**config.mk**
```make
export PLATFORM = asap7
export DESIGN_NAME = tail_light_sequencer
export DESIGN_NICKNAME = d
export VERILOG_FILES = /design/src/rtl/tail_light_sequencer.sv
export SDC_FILE = /design/constraint.sdc
export NUM_CORES = 1
export LEC_CHECK = 0
export ABC_AREA = 1
export ABC_CLOCK_PERIOD_IN_PS = 947
export BUFFER_PORTS_ARGS = -buffer_cell BUFx3_ASAP7_75t_R
export CAP_MARGIN = 30
export CORE_MARGIN = 1
export CORE_UTILIZATION = 50
export CORNER = WC
export CTS_CLUSTER_SIZE = 10
export DETAILED_ROUTE_END_ITERATION = 12
export GPL_TIMING_DRIVEN = 0
export HOLD_SLACK_MARGIN = 10.0
export PLACE_DENSITY = 0.69
export REMOVE_ABC_BUFFERS = 1
export SYNTH_ARGS = -nofsm -noshare
export SYNTH_HDL_FRONTEND = slang
export SYNTH_SLANG_ARGS = --single-unit
```
**constraint.sdc**
```tcl
# times in ps, capacitances in fF
create_clock -name clk -period 947 [get_ports clk]
set_clock_uncertainty 15 [all_clocks]
set_input_delay 142.05 -clock clk [delete_from_list [all_inputs] [get_ports clk]]
set_output_delay 142.05 -clock clk [all_outputs]
set_load 5 [all_outputs]
```
**src/rtl/tail_light_sequencer.sv**
```systemverilog
// Tail-light sequencer: request-driven light FSM with an animation prescaler,
// N-lamp sequential turn sweep per side and a blinking hazard mode.
module tail_light_sequencer #(
    parameter int LEDS_PER_SIDE = 3,
    parameter int TICK_DIV      = 25000000
) (
    input  logic                     clk,
    input  logic                     reset,
    input  logic                     haz_req,
    input  logic                     left_req,
    input  logic                     right_req,
    output logic [LEDS_PER_SIDE-1:0] LEDR_L,
    output logic [LEDS_PER_SIDE-1:0] LEDR_R,
    output logic [2:0]               state_code,
    output logic                     step_tick
);

    localparam int CNT_W  = (TICK_DIV > 1) ? $clog2(TICK_DIV) : 1;
    localparam int STEP_W = $clog2(LEDS_PER_SIDE + 1);

    localparam logic [CNT_W-1:0]  CNT_LAST  = CNT_W'(TICK_DIV - 1);
    localparam logic [STEP_W-1:0] STEP_LAST = STEP_W'(LEDS_PER_SIDE);

    typedef enum logic [2:0] {
        IDLE       = 3'b000,
        HAZARDS    = 3'b001,
        TURN_LEFT  = 3'b010,
        TURN_RIGHT = 3'b100
    } state_t;

    state_t              state;
    state_t              state_nxt;
    state_t              target;
    logic [STEP_W-1:0]   step;
    logic [STEP_W-1:0]   step_nxt;
    logic [CNT_W-1:0]    count;
    logic [CNT_W-1:0]    count_nxt;
    logic                state_legal;

    // Lowest `s` lamps lit, innermost first.
    function automatic logic [LEDS_PER_SIDE-1:0] thermometer(input logic [STEP_W-1:0] s);
        logic [LEDS_PER_SIDE-1:0] t;
        for (int i = 0; i < LEDS_PER_SIDE; i++) begin
            t[i] = (i < int'(s));
        end
        return t;
    endfunction

    always_ff @(posedge clk) begin
        if (reset) begin
            count <= '0;
            state <= IDLE;
            step  <= '0;
        end else begin
            count <= count_nxt;
            state <= state_nxt;
            step  <= step_nxt;
        end
    end

    // Requested mode; both turn requests together mean hazards.
    always_comb begin
        target = IDLE;
        if (haz_req || (left_req && right_req)) begin
            target = HAZARDS;
        end else if (left_req) begin
            target = TURN_LEFT;
        end else if (right_req) begin
            target = TURN_RIGHT;
        end
    end

    always_comb begin
        step_tick   = (count == CNT_LAST);
        count_nxt   = step_tick ? '0 : count + CNT_W'(1);
        state_nxt   = state;
        step_nxt    = step;
        state_legal = (state inside {IDLE, HAZARDS, TURN_LEFT, TURN_RIGHT});

        // Requests only matter on animation steps; a mode change restarts dark.
        if (step_tick) begin
            if (!state_legal) begin
                state_nxt = IDLE;
                step_nxt  = '0;
            end else if (target != state) begin
                state_nxt = target;
                step_nxt  = '0;
            end else begin
                unique case (state)
                    TURN_LEFT, TURN_RIGHT:
                        step_nxt = (step == STEP_LAST) ? '0 : step + STEP_W'(1);
                    HAZARDS:
                        step_nxt = (step == '0) ? STEP_W'(1) : '0;
                    default:
                        step_nxt = '0;
                endcase
            end
        end
    end

    always_comb begin
        LEDR_L     = '0;
        LEDR_R     = '0;
        state_code = state;
        case (state)
            TURN_LEFT:  LEDR_L = thermometer(step);
            TURN_RIGHT: LEDR_R = thermometer(step);
            HAZARDS: begin
                LEDR_L = {LEDS_PER_SIDE{step[0]}};
                LEDR_R = {LEDS_PER_SIDE{step[0]}};
            end
            default: begin
                LEDR_L = '0;
                LEDR_R = '0;
            end
        endcase
    end

endmodule

```
==> summary.md, run 1 <==
| Metric | Value |
|---|---|
| CP Launch Point | count[17]$_SDFF_PP0_ |
| CP Launch Type | register |
| Sink Count | 30 |
| Worst hold slack | 61.8 ps |
| Drt total wl | 442 um |
| RSZ-0062 raised after global routing | false |
| Sequential Area | 8.75 um2 |
| Gp weighted congestion | 0.538 |
| Placed Cells | about 300 |
| Vias in the first global route | 1768 |
| Post-synth top area share | 0.300 |
| Minimum clock period | 572 ps |
| Die Span X | roughly 9.6 um |
| Worst reg-to-reg setup slack | around 420 ps |
| Worst setup endpoint | step_tick |
| Outcome | completed |
| Final Hold Fails | 0 |
| Pwr Density | 1600 mW/mm2 |
| Post-Layout Cell Count | 312 |
| Setup bufs post-CTS | 0 |
| Detailed-router iteration count before antenna repair | 3 |
| P_leak | 0.391 uW |
| Top cells by area, synth | DFFHQNx1 30%, NOR2x1 13%, NAND2x1 6.3% |
| Port Buffer Count | 14 |
| Worst Setup End Kind | output pin |
| Clk pwr share | 0.362 |
| Per-cell routed wire length | 1.42 um |
| Post-route clock period utilization | 0.604 |
| Die ar. | slightly above 90 um2 |
| Synth cell types | 26 |
| Share of post-route cells with drive strength above 1 | 0.233 |
| Initial DRC count | 21 |
| Clock-pin slew on the worst setup and hold paths | 46 ps |
| Syn Area/Cell | around 0.12 um2 |
| Hold_buf cts | 0 |
| Area leader, netlist | DFFHQNx1 |
| Most frequent cells in the layout | 43 x NOR2x1, 31 x INVx1, 30 x DFFHQNx1 |
| Worst-margin pin slew | 192 ps |
| Most common cell after layout, fill and taps aside | NOR2x1 |
| Core Area | 55.1 um2 |
| Die height | between 9 and 10 um |
| Total CTS buffers | 5 |
| Initial Util | 0.529 |
| Cts repair resizes | 0 |
| Clk root buf | BUFx2 |
| F_max | 1750 MHz |
| Pins Over Slew Limit | 0 |
| First-pass GRT wire length | 746 um |
| Max-slew headroom | 0.401 |
| Ant. Diodes | 0 |
| Sw Ratio | 0.237 |
| Critical Path AT | 415 ps |
| Global-route usage over all layers | 0.0642 |
| R2R Path End | count[22]$_SDFF_PP0_ |
| WS Path Type | register to output pin |
| Reg2reg start | count[10]$_SDFF_PP0_ |
| Net Switching | 12.3 uW |
| Setup violations, final | 0 |
| Vias | approximately 1.9k |
| CTS tree | done |
| Mapped Area | approximately 29 um2 |
| Vias per cell | 5.97 |
| Ports | 15 |
| DP HPWL | around 340 um |
| Hold/Removal Path Class | input port to register |
| Clock Tree Buf Depth | 2 |
| CP max FO | 5 |
| Flop pwr share | 0.575 |
| Multi-input gate area in the final layout | approximately 19 um2 |
| CP required | slightly below 800 ps |
| Sequential area share after synthesis | 0.300 |
| Area grow syn2layout | 11.3% |
| Combinational power share | 0.063 |
| Synth Register Bits | 30 |
| Clock latency on the worst-skew pair | 75 ps |
| Std cell rows | 27 |
| # fillers | 308 |
| Fin Setup TNS | 0 ps |
| Peak VDD IR | between 0.4 and 0.5 mV |
| Post-Synthesis Cells | 238 |
| Ys Warns | 1 |
| Grt total ovfl | 0 |
| Maxcap violations | 0 |
| Logic depth of the worst register-to-register path | 7 |
| CTS H-tree depth | 2 |
| Antenna Nets Post-Route | 0 |
| Final #Nets | about 260 |
| Int Pwr | 39.3 uW |
| Largest net degree at the start of global routing | 19 |
| DRC viols | 0 |
[per-layer routing]
metal	up-vias	GRT usage	wire length [um]
M4	14	0.0245	22
M7	-	0	0
M2	990	0.148	200
M3	53	0.120	207
M5	0	0.0203	11
M6	0	0	0
M1	807	-	-
[critical path: stages (launching register included)]
cell and delay (ps):
DFFHQNx1 115, AND2x2 53, NAND2x1 24, INVx1 19, NAND2x1 23, NOR2x1 21, NAND3x1 20, INVx1 23
BUFx3 40
[cells in the mapped netlist, drive strengths merged]
library cell,instances
NOR2,46
INV,31
DFFHQN,30
NAND2,27
AND3,12
AND2,11
AND4,11
AOI21,10
NAND3,10
OAI21,10
XOR2,10
AO21,8
NOR3,6
OA21,5
OR3,3
BUF,2
XNOR2,2
AOI22,1
MAJ,1
OR2,1
OR4,1
[flip-flops by register name (all words and copies together) (netlist names)]
signal / flops
count: 25
step: 2
state_code: 3
[how the worst min path moves through the flow]
stage,startpoint,end,slack (ps),cells past startpoint
2_1_floorplan,count[1]$_SDFF_PP0_,count[2]$_SDFF_PP0_,90,2
3_3_place_gp,count[1]$_SDFF_PP0_,count[2]$_SDFF_PP0_,92,2
3_5_place_dp,count[1]$_SDFF_PP0_,count[2]$_SDFF_PP0_,95,2
4_1_cts,reset,state_code[0]$_SDFFE_PP0P_,59,2
5_1_grt,reset,state_code[1]$_SDFFE_PP0P_,56,2
6_report,reset,state_code[0]$_SDFFE_PP0P_,62,2
[cells by family after synthesis]
logic type,Yosys count,synth area share
AOI/OAI and AO/OA,34,0.126
and+or+nand+nor,128,0.448
adders and majority gates,1,0.00450
buffers and inverters,33,0.0540
DFF,30,0.300
xor gates and xnor gates,12,0.0670
[final cells by class]
cell class	instances	share of cell area
Timing Repair Buffer	14	0.0377
Clock buffer	8	0.0220
Sequential cell	30	0.269
Tap cell	54	0.0485
Inverter	31	0.0418
Multi-Input combinational cell	175	0.581
[power groups by stage]
stage | logic, uW | registers, uW | clock network, uW
floorplan | 2.47 | 31.2 | 0
global placement | 3.29 | 31.2 | 0
detailed placement | 3.32 | 31.2 | 0
CTS | 3.32 | 29.9 | 19.2
global route | 3.45 | 29.9 | 20.2
finish | 3.30 | 29.9 | 18.8
[metrics by stage]
| step | utilization | area (um2) | setup slack, ps | total power (uW) |
|---|---|---|---|---|
| after floorplan | - | 29.0 | 471 | 33.6 |
| after global placement | 0.576 | 31.8 | 425 | 34.5 |
| after detailed placement | 0.576 | 31.8 | 424 | 34.5 |
| after CTS | 0.589 | 32.5 | 374 | 52.4 |
| after global routing | 0.589 | 32.5 | 349 | 53.6 |
| final | 0.589 | 32.5 | 375 | 52.0 |
No activity file was read; power rests on OpenSTA's default activity.
==> run 2: changes to the inputs <==
--- a/config.mk
+++ b/config.mk
@@ -5,8 +5,8 @@
 export SDC_FILE = /design/constraint.sdc
 export NUM_CORES = 1
 export LEC_CHECK = 0
-export ABC_AREA = 1
-export ABC_CLOCK_PERIOD_IN_PS = 947
+export ABC_AREA = 0
+export ABC_CLOCK_PERIOD_IN_PS = 590
 export BUFFER_PORTS_ARGS = -buffer_cell BUFx3_ASAP7_75t_R
 export CAP_MARGIN = 30
 export CORE_MARGIN = 1
==> constraint.sdc (replaced) <==
# times in ps, capacitances in fF
create_clock -name clk -period 590 [get_ports clk]
set_clock_uncertainty 15 [all_clocks]
set_input_delay 88.5 -clock clk [delete_from_list [all_inputs] [get_ports clk]]
set_output_delay 88.5 -clock clk [all_outputs]
set_load 5 [all_outputs]
==> run 2 against run 1 <==
Against the previous run: setup slack got worse by 340 ps; first-iteration DRC count up 57%; synthesized cell count decreased by 15%; synthesized area fell by 13%; register-to-register slack got worse by 350 ps; via count is 1.1% lower; global-route usage rose by 0.083 points; routed wire length is 0.90% lower; worst hold slack got worse by 21 ps; critical path depth decreased by 3; critical endpoint unchanged.
==> summary.md, run 2 <==
| Metric | Value |
|---|---|
| CTS H-tree depth | 2 (unchanged) |
| M2 Resource Use GR | 0.136 (-0.0123) |
| Max FFs per register | 25 (unchanged) |
| Worst Setup End Kind | output pin |
| Die ar. | 83.5 um2 (-10%) |
| Most common cell after layout, fill and taps aside | DFFHQNx1 |
| CP required | 487 ps (-303 ps) |
| Max stage delay on crit path | 112 ps (-3 ps) |
| CP cell instances | OR4x2, NOR3x1, NAND3x2, INVx1, BUFx3 |
| Largest net degree at the start of global routing | 19 (unchanged) |
| Synth cell types | 30 (+15%) |
| Total power | 97.2 uW (+87%) |
| Sink Count | 30 (unchanged) |
| Gp weighted congestion | 0.536 (-0.35%) |
| Most numerous cell in the Yosys netlist | DFFHQNx1 |
| Antenna Nets Post-Route | 0 (unchanged) |
| Detailed-router iteration count before antenna repair | 4 (+1) |
| Most frequent cells in the layout | 30 x DFFHQNx1, 26 x AND3x1, 15 x INVx1 |
| Worst-margin pin slew | 164 ps (-28.2 ps) |
| Top delay family on crit path | simple AND/OR/NAND/NOR gates |
| Std cell rows | 26 (-3.7%) |
| Clk root buf | BUFx2 |
| GRT busiest layer | M3 |
| CTS tree | done |
| Hold_buf cts | 0 (unchanged) |
| Ant. Diodes | 0 (unchanged) |
| Die height | 9.14 um (-5.2%) |
| Post-Synthesis Cells | 202 (-15%) |
| Vias per cell | 7.01 (+17%) |
| Slowest cell on crit path | DFFHQNx1 |
| CP Launch Point | count[0]$_SDFF_PP0_ |
| Clock Tree Buf Depth | 2 (unchanged) |
| Reg2reg start | count[7]$_SDFF_PP0_ |
| Port Buffer Count | 14 (unchanged) |
| Area grow syn2layout | 11.7% |
| Top reg by flops | count |
| Top_reg_cell synth | DFFHQNx1 |
| Placed standard-cell area | 27.2 um2 (-14%) |
| P_leak | 0.380 uW (-2.9%) |
| Mapped Area | 25.5 um2 (-13%) |
| # fillers | 249 (-19%) |
| Ports | 15 (unchanged) |
| Sequential area share after synthesis | 0.343 (+0.0436) |
| Grt total ovfl | 0 (unchanged) |
| Vias in the first global route | 1716 (-2.9%) |
| Synth top cells by count | 30 x DFFHQNx1, 26 x AND3x1, 15 x INVx1, 13 x AND2x2 |
| Pins Over Slew Limit | 0 (unchanged) |
| Post-route clock period utilization | 0.945 |
| Area leader, netlist | DFFHQNx1 |
| Syn Area/Cell | 0.126 um2 (+2.9%) |
| Finished Core Util | 0.573 (-0.0163) |
| Share of post-route cells with drive strength above 1 | 0.332 (+0.0992) |
| Critical Path AT | 454 ps (+39 ps) |
| Initial Util | 0.513 (-0.0165) |
| RSZ-0062 raised after global routing | false |
| Synth Register Bits | 30 (unchanged) |
| Initial DRC count | 33 (+57%) |
| Post-synth top area share | 0.343 (+0.0436) |
| Die Span X | 9.14 um (-5.2%) |
| Ys Warns | 1 (unchanged) |
| Final Hold Fails | 0 (unchanged) |
| F_max | 1790 MHz |
| Clock latency on the worst-skew pair | 77 ps (about the same) |
| M4 Usage GRT | 0.0216 (-0.00292) |
| Buf/Inv on CP | 2 (-1) |
| Peak VDD IR | 1.32 mV (+210%) |
| Global-route usage over all layers | 0.0650 (+0.000827) |
| Setup violations, final | 0 (unchanged) |
| Outcome | completed |
| CP max FO | 9 (+4) |
| Vias | 1843 (-1.1%) |
| WS Path Type | register to output pin |
| Final #Nets | 215 (-18%) |
| Maxcap violations | 0 (unchanged) |
| First-pass GRT wire length | 744 um (-0.27%) |
| Hold Startpoint | reset |
| Per-cell routed wire length | 1.67 um (+18%) |
| Max-slew headroom | 0.489 (+0.0882) |
| DP HPWL | 319 um (-6.5%) |
| Minimum clock period | 558 ps |
| Core Area | 49.7 um2 (-9.9%) |
| Total CTS buffers | 5 (unchanged) |
| Fin Setup TNS | 0 ps (unchanged) |
| DRC viols | 0 (unchanged) |
| Ys async rst share | 0 (unchanged) |
| Pwr Density | 3420 mW/mm2 (+110%) |
| Clock-pin slew on the worst setup and hold paths | 49 ps (+3 ps) |
| Top cells by area, synth | DFFHQNx1 34%, AND3x1 8.9%, XOR2x2 5.0% |
| Final Instance Area | 28.4 um2 (-12%) |
| M3 usage | 0.139 (+0.0190) |
| Hold/Removal Path Class | input port to register |
| Drt total wl | 438 um (-0.90%) |
| CP Launch Type | register |
run 2: worst min-delay path: stages:
cell and delay, ps:
BUFx3 21, NOR2x1 12, AO221x1 34
run 2: report_power, final:
| part | switching (uW) | internal (uW) | leakage (uW) |
|---|---|---|---|
| registers | 0.500 | 47.5 | 0.0759 |
| clock network | 17.2 | 28.0 | 0.0207 |
| logic | 1.91 | 1.76 | 0.283 |
| total | 19.6 | 77.2 | 0.380 |
run 2: layout make-up:
cell class	instances	area, um2	area share
clock buffers	8	1.12	0.0395
multi-input cells	144	15.2	0.534
inverters	15	0.656	0.0231
flip-flops and latches	30	8.75	0.308
well taps	52	1.52	0.0533
repair buffers	14	1.22	0.0431
run 2: worst paths after layout:
kind	cells after the start	slack [ps]	end
max reg2reg	5	65	count[20]$_SDFF_PP0_
min reg2reg	1	84	count[22]$_SDFF_PP0_
max	5	32	step_tick
min	3	41	step[1]$_SDFFE_PP0P_
run 2: kinds of logic (layout without fill, tap and decap cells):
group	count (synthesis)	in the layout	share of synthesized area
buffers and inverters	28	37	0.0664
AND/OR/NAND/NOR	106	106	0.401
XOR/XNOR	9	9	0.0567
flip-flops	30	30	0.343
AO/OA/AOI/OAI	29	29	0.133
run 2: layer usage:
metal | wire [um] | up-vias | share of wire
M7 | 0 | - | 0
M6 | 0 | 0 | 0
M5 | 9 | 0 | 0.021
M4 | 23 | 20 | 0.053
M3 | 235 | 87 | 0.54
M2 | 169 | 999 | 0.39
M1 | - | 737 | -
run 2: stage by stage:
step	worst slack [ps]	hold slack, ps	std cells
6_report	32.3	40.8	263
3_5_place_dp	71.2	83.8	255
5_1_grt	10.9	35.2	263
2_1_floorplan	95.9	77.4	189
3_3_place_gp	71.5	82.1	255
4_1_cts	2.26	38.9	263
run 2: timing repair:
action	CTS	global route
setup endpoints to repair	0	1
resized for setup	0	2
setup buffers	0	0
